===== config.mk =====
export PLATFORM = asap7
export DESIGN_NAME = bin_to_bcd_seq
export DESIGN_NICKNAME = d
export VERILOG_FILES = /design/src/rtl/bin_to_bcd_pkg.sv /design/src/rtl/bin_to_bcd_seq_adj.sv /design/src/rtl/bin_to_bcd_seq.sv
export SDC_FILE = /design/constraint.sdc
export NUM_CORES = 1
export LEC_CHECK = 0
export BUFFER_PORTS_ARGS = -buffer_cell BUFx4_ASAP7_75t_R
export CAP_MARGIN = 40
export CORE_AREA = 0.8 0.8 8.6 10.7
export CORNER = TC
export DETAILED_ROUTE_END_ITERATION = 8
export DIE_AREA = 0 0 9.4 11.5
export GPL_TIMING_DRIVEN = 1
export PLACE_DENSITY_LB_ADDON = 0.15
export SYNTH_ARGS = -nofsm -noshare
export SYNTH_HDL_FRONTEND = slang
export SYNTH_SLANG_ARGS = --single-unit

===== constraint.sdc =====
# times in ps, capacitances in fF
create_clock -name clk -period 240 [get_ports clk]
set_input_delay 12 -clock clk [delete_from_list [all_inputs] [get_ports clk]]
set_output_delay 12 -clock clk [all_outputs]
set_load 3 [all_outputs]

===== src/rtl/bin_to_bcd_pkg.sv =====
// Shared types and helpers for the sequential binary-to-BCD converter.
// Provides the digit type, FSM state encoding, MAX_DEC helper and the BCD nine constant.
package bin_to_bcd_pkg;

  typedef logic [3:0] bcd_digit_t;

  typedef enum logic [1:0] {
    IDLE,
    SHIFT,
    DONE
  } bcd_state_e;

  localparam bcd_digit_t BCD_NINE = 4'd9;

  function automatic longint unsigned max_dec(input int digits);
    longint unsigned r;
    r = 1;
    for (int i = 0; i < digits; i++) r = r * 10;
    return r - 1;
  endfunction

endpackage


===== src/rtl/bin_to_bcd_seq_adj.sv =====
// Double-dabble digit correction: adds 3 to a BCD digit that is 5 or more.
// Ports: d = scratch digit before the shift, q = corrected digit.
module bcd_digit_adj
  import bin_to_bcd_pkg::*;
(
  input  bcd_digit_t d,
  output bcd_digit_t q
);

  assign q = (d >= 4'd5) ? bcd_digit_t'(d + 4'd3) : d;

endmodule


===== src/rtl/bin_to_bcd_seq.sv =====
// Iterative binary-to-BCD converter, one operand bit per clock, with handshake.
// Ports: clk, reset_n (async low), in_valid/in_ready/bin_in in, out_valid/bcd_out/overflow out.
// Build option: define BIN_TO_BCD_SATURATE_EN to clamp overflowed results to all nines.
module bin_to_bcd_seq
  import bin_to_bcd_pkg::*;
#(
  parameter int BIN_W  = 8,
  parameter int DIGITS = 3
) (
  input  logic                  clk,
  input  logic                  reset_n,
  input  logic                  in_valid,
  output logic                  in_ready,
  input  logic [BIN_W-1:0]      bin_in,
  output logic                  out_valid,
  output logic [4*DIGITS-1:0]   bcd_out,
  output logic                  overflow
);

  localparam int SW    = 4 * DIGITS;
  localparam int CNT_W = $clog2(BIN_W + 1);

  localparam longint unsigned MAX_DEC = max_dec(DIGITS);
  // Overflow only exists when the input range exceeds MAX_DEC.
  localparam bit OVF_EN =
    (BIN_W >= 63) || (((64'd1 << BIN_W) - 64'd1) > MAX_DEC);
  localparam logic [BIN_W:0] MAX_CMP =
    OVF_EN ? (BIN_W+1)'(MAX_DEC) : {(BIN_W+1){1'b1}};
  localparam logic [CNT_W-1:0] CNT_LAST = CNT_W'(BIN_W - 1);

  bcd_state_e       state_q;
  bcd_state_e       state_d;
  logic [CNT_W-1:0] cnt_q;
  logic [BIN_W-1:0] sh_q;
  logic [SW-1:0]    scr_q;
  logic [SW-1:0]    scr_adj;
  logic [SW-1:0]    done_bcd;
  logic             ovf_q;
  logic             accept;
  logic             last;

  assign in_ready = (state_q == IDLE);
  assign accept   = in_valid & in_ready;
  assign last     = (cnt_q == CNT_LAST);

  for (genvar g = 0; g < DIGITS; g++) begin : g_adj
    bcd_digit_adj u_adj (
      .d (scr_q[4*g +: 4]),
      .q (scr_adj[4*g +: 4])
    );
  end

`ifdef BIN_TO_BCD_SATURATE_EN
  assign done_bcd = ovf_q ? {DIGITS{BCD_NINE}} : scr_q;
`else
  assign done_bcd = scr_q;
`endif

  always_ff @(posedge clk or negedge reset_n) begin
    if (!reset_n) state_q <= IDLE;
    else          state_q <= state_d;
  end

  always_comb begin
    state_d = state_q;
    unique case (state_q)
      IDLE:    if (accept) state_d = SHIFT;
      SHIFT:   if (last)   state_d = DONE;
      DONE:    state_d = IDLE;
      default: state_d = IDLE;
    endcase
  end

  always_ff @(posedge clk or negedge reset_n) begin
    if (!reset_n) begin
      cnt_q     <= '0;
      sh_q      <= '0;
      scr_q     <= '0;
      ovf_q     <= 1'b0;
      out_valid <= 1'b0;
      bcd_out   <= '0;
      overflow  <= 1'b0;
    end else begin
      out_valid <= 1'b0;
      unique case (state_q)
        IDLE: begin
          if (accept) begin
            sh_q  <= bin_in;
            scr_q <= '0;
            cnt_q <= '0;
            ovf_q <= OVF_EN && ({1'b0, bin_in} > MAX_CMP);
          end
        end
        SHIFT: begin
          // Top-digit carry falls off: result wraps mod 10**DIGITS.
          scr_q <= SW'({scr_adj, sh_q[BIN_W-1]});
          sh_q  <= sh_q << 1;
          cnt_q <= cnt_q + 1'b1;
        end
        DONE: begin
          out_valid <= 1'b1;
          bcd_out   <= done_bcd;
          overflow  <= ovf_q;
        end
        default: ;
      endcase
    end
  end

endmodule


==> flow_summary_export.csv, run 1 <==
group,metric,value,unit
floorplan,coreArea,75.6,sq um
critical_path,r2r-start,"state_q[1]",
yosys,syn-instance-count,204,
critical_path,required,277,ps
critical_path,crit_type,"flop to flop",
place,hpwl,344,um
yosys,yosysTopAreaCell,"DFFASRHQNx1",
sta,max_freq,4340,MHz
floorplan,start_util,39.0,%
routing,routed_wl,496,um
yosys,ys_seq_elements,39,
clocking,cts.htree.levels,2,
critical_path,rrSetupSlack,9,ps
outcome,status,"complete, no violations",
critical_path,cp_max_fo,11,
min_path,hp-class,"input port to flop",
min_path,holdCritStartpoint,"in_valid",
floorplan,die_height,11.5,um
layout,final_core_util,48.1,%
critical_path,critPathCaptureType,"flop",
critical_path,rr_worst_depth,4,
place,place_area,34.9,sq um
clocking,clk_latency,54,ps
global_routing,grt_max_degree,40,
sta,period_share,96.1,%
global_routing,grt_pass1_vias,1899,
clocking,cts_tree,"done",
critical_path,critPathLaunchType,"flop",
routing,dr.pass1.iters,2,
clocking,numCtsBuffers,5,
power,vdd_drop_max,4.65,mV
job,drv_cap,0,
routing,wl_per_cell,1.43,um
routing,drt-initial-drc-count,69,
floorplan,die_w,9.40,um
routing,antenna_left,0,
sta,rsz0062_at_grt,"yes",
clocking,cts_sinks,39,
sta,tightestPinTransition,172,ps
layout,fin_nets,285,
place,io_buffers,24,
routing,avgViaCountPerCell,5.76,
critical_path,cp.arrival,267,ps
sta,drv_slew,0,
layout,drive_gt1_share,33.1,%
yosys,yosysUniqueCellTypes,26,
sta,relSlewSlack,46.2,%
floorplan,die_area,108,sq um
clocking,ctsRootBufferMaster,"BUFx2",
routing,drc,0,
routing,route.vias.total,1998,
layout,diodes,0,
yosys,netlist.area_leader.share,50.1,%
min_path,min_to,"done_bcd[0]",
clocking,path_clk_slew,37,ps
place,place_congestion,0.512,
layout,fillers,441,
yosys,syn_area,29.5,sq um
power,p_leak,23.6,nW
sta,period_minus_slack,231,ps
sta,finalHoldViolCount,0,
sta,setup_violations,0,
global_routing,grt_overflow_total,0,
global_routing,grt_pass1_wl,855,um
floorplan,num_io_pins,26,
yosys,yosys_warnings,1,
layout,stdcell_area,36.3,sq um
layout,area_growth,23.3,%
clocking,ctsLongestPathBuffers,2,
yosys,seq_area_frac_synth,50.1,%
yosys,synth.area.top_cells,"DFFASRHQNx1, OA21x2, INVx1",
power,power-per-cell-area,27200,nW/um^2
min_path,holdPathStages,3,
floorplan,fp-row-count,36,
global_routing,grt_usage,6.13,%
critical_path,r2r_end,"done_bcd[11]",
yosys,syn_avg_cell_area,0.145,sq um
sta,fin_skew,4.67,ps
## worst max-delay path by stage
stage / startpoint / to / slack (ps) / depth (start not counted)
floorplan: state_q[0] / sh_q[7] / 32 / 4
global placement: state_q[1] / bcd_out[11] / 10 / 3
detailed placement: state_q[1] / bcd_out[8] / 8 / 4
CTS: state_q[1] / in_ready / 1 / 3
global route: state_q[0] / in_ready / -0.08 / 3
finish: state_q[1] / done_bcd[11] / 9 / 4
## per-stage QoR
step                      cells  hold WS (ps)  power (W)  TNS (ps)  worst slack, ps
after detailed placement    328          34.8   0.000897         0             8.02
after global routing        347          2.85    0.00103   -0.0801          -0.0801
final                       347          4.67   0.000987         0             9.47
after global placement      328          34.9   0.000893         0             10.4
after CTS                   347          3.40   0.000992         0             1.03
after floorplan             242         -9.16   0.000812         0             32.1
## synth_stat cells
master,number
OAI21x1,6
AOI21x1,7
AO21x1,11
INVx3,2
AO222x2,1
OAI22x1,5
XNOR2x2,3
OA211x2,10
BUFx3,5
NAND2x1,13
INVx1,32
AO22x2,1
OR3x1,16
DFFASRHQNx1,39
AND3x1,3
TIEHIx1,1
AO32x1,4
OA21x2,19
OR2x2,1
TIELOx1,1
BUFx2,11
AND2x2,3
NOR2x1,4
AO221x1,1
AND4x1,3
BUFx6f,2
## power breakdown
group | switching [W] | internal (W)
Combinational | 0.000236 | 0.000276
Clock | 0.0000643 | 0.0000288
Sequential | 0.0000836 | 0.000298
Total | 0.000384 | 0.000603
## timing repair
| item | CTS | global route |
|---|---|---|
| setup buffers | 2 | 0 |
| hold endpoints to repair | 46 | 0 |
| endpoints found under the setup margin | 1 | 13 |
| resized for setup | 0 | 2 |
| cloned | 0 | 0 |
| hold buffers | 9 | 0 |
## worst max-delay path, cell delays in order, from the launching register on
cell and delay [ps]:
DFFASRHQNx1 89, BUFx3 30, AND2x2 36, AND4x1 35
AO221x1 22
## cell type report
class	instances	area [sq um]	share of cell area, %
Inverter	34	1.55	4.25
Clock buffer	6	0.437	1.20
Multi-Input combinational cell	111	11.6	31.9
Sequential cell	39	14.8	40.7
Clock inverter	2	0.146	0.401
Tie cell	40	1.75	4.81
Tap cell	72	2.10	5.78
Timing Repair Buffer	43	3.99	11.0
## per-layer routing
| metal | part of all wire, % | wire [um] | up-vias | GRT usage [%] |
|---|---|---|---|---|
| M1 | - | - | 776 | - |
| M4 | 6.5 | 32 | 20 | 2.13 |
| M2 | 41 | 201 | 1127 | 13.7 |
| M6 | 0 | 0 | 0 | 0 |
| M7 | 0 | 0 | - | 0 |
| M3 | 50 | 247 | 75 | 12.2 |
| M5 | 3.0 | 15 | 0 | 2.07 |
## cell families (layout without fill, tap and decap cells)
| logic type | count (synthesis) | count (layout) | synth area share, % |
|---|---|---|---|
| buffers and inverters | 52 | 85 | 10.4 |
| XOR/XNOR | 3 | 3 | 1.63 |
| AND/OR/NAND/NOR | 43 | 43 | 12.9 |
| AO/OA/AOI/OAI | 65 | 65 | 24.6 |
| flip-flops | 39 | 39 | 50.1 |
| other | 2 | 40 | 0.297 |
## layout by cell type, fill, tap and decap left out, drive strengths merged, types with 3 or more instances in the layout
cell       netlist  layout
BUF             18      49
DFFASRHQN       39      39
TIEHI            1      39
INV             34      36
OA21            19      19
OR3             16      16
NAND2           13      13
AO21            11      11
OA211           10      10
AOI21            7       7
OAI21            6       6
OAI22            5       5
NOR2             4       4
AO32             4       4
AND3             3       3
XNOR2            3       3
AND4             3       3
AND2             3       3
## state kept, by name (all words and copies together) (netlist names)
name / count
bcd_out: 12
done_bcd: 12
sh_q: 8
cnt_q: 4
state_q: 2
out_valid: 1
Note: power is estimated with default switching activity, not from simulation.
==> inputs of run 2 (changes only) <==
Settings changed: CELL_PAD_IN_SITES_DETAIL_PLACEMENT set to 1, CELL_PAD_IN_SITES_GLOBAL_PLACEMENT set to 2, CORE_AREA 0.8 0.8 8.6 10.7 to 0.8 0.8 8.7 10.9, DIE_AREA 0 0 9.4 11.5 to 0 0 9.5 11.7, REMOVE_ABC_BUFFERS set to 1.
==> flow_summary_export.csv, run 2 (same netlist as run 1, synthesis figures left out) <==
group,metric,value,unit
outcome,status,"complete, no violations",
clocking,cts.htree.levels,2,
global_routing,grt_max_degree,40,
power,total_power,0.00101,W
clocking,numCtsBuffers,5,
power,p_clk_share,11.4,%
routing,dr.pass1.iters,4,
floorplan,fp-row-count,37,
global_routing,grt_pass1_wl,917,um
routing,m3WireLength,274,um
clocking,ctsRootBufferMaster,"BUFx2",
critical_path,crit_type,"flop to flop",
place,hpwl,374,um
routing,wl_m2,215,um
clocking,path_clk_slew,35,ps
floorplan,num_io_pins,26,
routing,drc,0,
power,seq_power_share,37.4,%
critical_path,critPathLaunchType,"flop",
layout,fin_nets,284,
layout,fin_cells,348,
sta,finalHoldViolCount,0,
min_path,min_to,"done_bcd[2]",
min_path,holdCritStartpoint,"in_valid",
global_routing,grt_overflow_total,0,
critical_path,rr_worst_depth,4,
sta,rsz0062_at_grt,"no",
floorplan,die_area,111,sq um
routing,m4_length,26,um
clocking,postCtsSetupBuffers,0,
floorplan,die_height,11.7,um
power,sw_frac_of_total,37.8,%
clocking,ctsLongestPathBuffers,2,
power,power-per-cell-area,27700,nW/um^2
clocking,cts_tree,"done",
layout,drive_gt1_share,32.8,%
place,dp.cells,331,
power,p_leak,23.8,nW
sta,tightestPinTransition,172,ps
layout,area_growth,24.0,%
floorplan,die_w,9.50,um
routing,avgViaCountPerCell,5.83,
layout,diodes,0,
global_routing,grt_pass1_vias,2013,
sta,relSlewSlack,46.3,%
power,p_comb_share,51.2,%
sta,fin_skew,4.28,ps
place,place_congestion,0.529,
critical_path,cp_slowest_cell,"DFFASRHQNx1",
power,power.switching,0.000383,W
critical_path,required,278,ps
place,io_buffers,24,
critical_path,cp_max_fo,20,
critical_path,path_cells,"BUFx6f > INVx3 > AND2x2 > OA21x2",
clocking,cts_sinks,39,
critical_path,critPathCaptureType,"flop",
sta,drv_slew,0,
sta,max_freq,4320,MHz
layout,final_cell_mix,"DFFASRHQNx1, TIEHIx1, INVx1",
routing,wl_per_cell,1.53,um
sta,hold_slack,7.88,ps
min_path,hp-class,"input port to flop",
critical_path,rrSetupSlack,9,ps
clocking,clk_latency,54,ps
critical_path,cp.arrival,269,ps
routing,routed_wl,532,um
floorplan,coreArea,78.8,sq um
routing,route.vias.total,2028,
sta,period_share,96.4,%
critical_path,cp_slowest_stage_delay,71,ps
min_path,holdPathStages,3,
routing,antenna_left,0,
critical_path,r2r_end,"bcd_out[8]",
sta,period_minus_slack,231,ps
routing,drt-initial-drc-count,52,
sta,setup_violations,0,
power,power.internal,0.000630,W
floorplan,start_util,37.4,%
layout,final_core_util,46.4,%
critical_path,r2r-start,"state_q[1]",
job,drv_cap,0,
global_routing,grt_usage,6.56,%
power,vdd_drop_max,3.91,mV
==> run 2: cell types whose count changed in the layout (fill, tap and decap cells not counted), sizes merged <==
cell,previous run,this run
INV,36,34
BUF,49,50
==> run 2: critical path, delay by kind of cell (launching register included) <==
family	cells	cell delay, ps
compound gates	1	36
simple gates	1	55
buf+inv	2	47
flops	1	70
==> run 2: power by group through the flow <==
stage | Combinational [W] | Sequential [W] | Clock [W]
2_1_floorplan | 0.000391 | 0.000384 | 0
3_3_place_gp | 0.000517 | 0.000386 | 0
3_5_place_dp | 0.000520 | 0.000386 | 0
4_1_cts | 0.000524 | 0.000380 | 0.000118
5_1_grt | 0.000548 | 0.000386 | 0.000124
6_report | 0.000519 | 0.000379 | 0.000115
==> run 2: layout make-up <==
class	instances	area (sq um)
well taps	74	2.16
multi-input cells	111	11.5
flip-flops and latches	39	14.8
tie cells	40	1.75
clock buffers	8	0.787
fillers	517	42.2
inverters	34	1.55
repair buffers	42	4.01
==> run 2: worst max-delay path by stage <==
stage	from	to	slack, ps	cells past startpoint
after global placement	state_q[1]	bcd_out[11]	18	4
after floorplan	state_q[0]	done_bcd[3]	-26	4
after CTS	state_q[1]	bcd_out[8]	8	4
after global routing	state_q[1]	bcd_out[8]	0.09	4
final	state_q[1]	bcd_out[8]	9	4
after detailed placement	state_q[1]	bcd_out[8]	15	4
==> run 2: repair_timing <==
action | 4_1_cts | 5_1_grt
resized for setup | 0 | 0
endpoints found under the hold margin | 46 | 0
hold buffers | 9 | 0
endpoints found under the setup margin | 0 | 0
==> run 2: through the flow <==
stage,instance area (sq um),worst slack [ps],TNS [ps]
after global placement,35.1,17.9,0
after detailed placement,35.1,15.3,0
after global routing,36.6,0.0868,0
after CTS,36.6,8.30,0
after floorplan,29.6,-26.2,-415
final,36.6,8.69,0
==> run 2: routing by layer <==
| metal | vias to the layer above | share of wire, % | GRT usage (%) |
|---|---|---|---|
| M7 | - | 0 | 0 |
| M6 | 0 | 0 | 0 |
| M5 | 0 | 2.8 | 2.45 |
| M4 | 20 | 4.9 | 2.13 |
| M3 | 54 | 52 | 13.3 |
| M2 | 1180 | 40 | 14.2 |
| M1 | 774 | - | - |
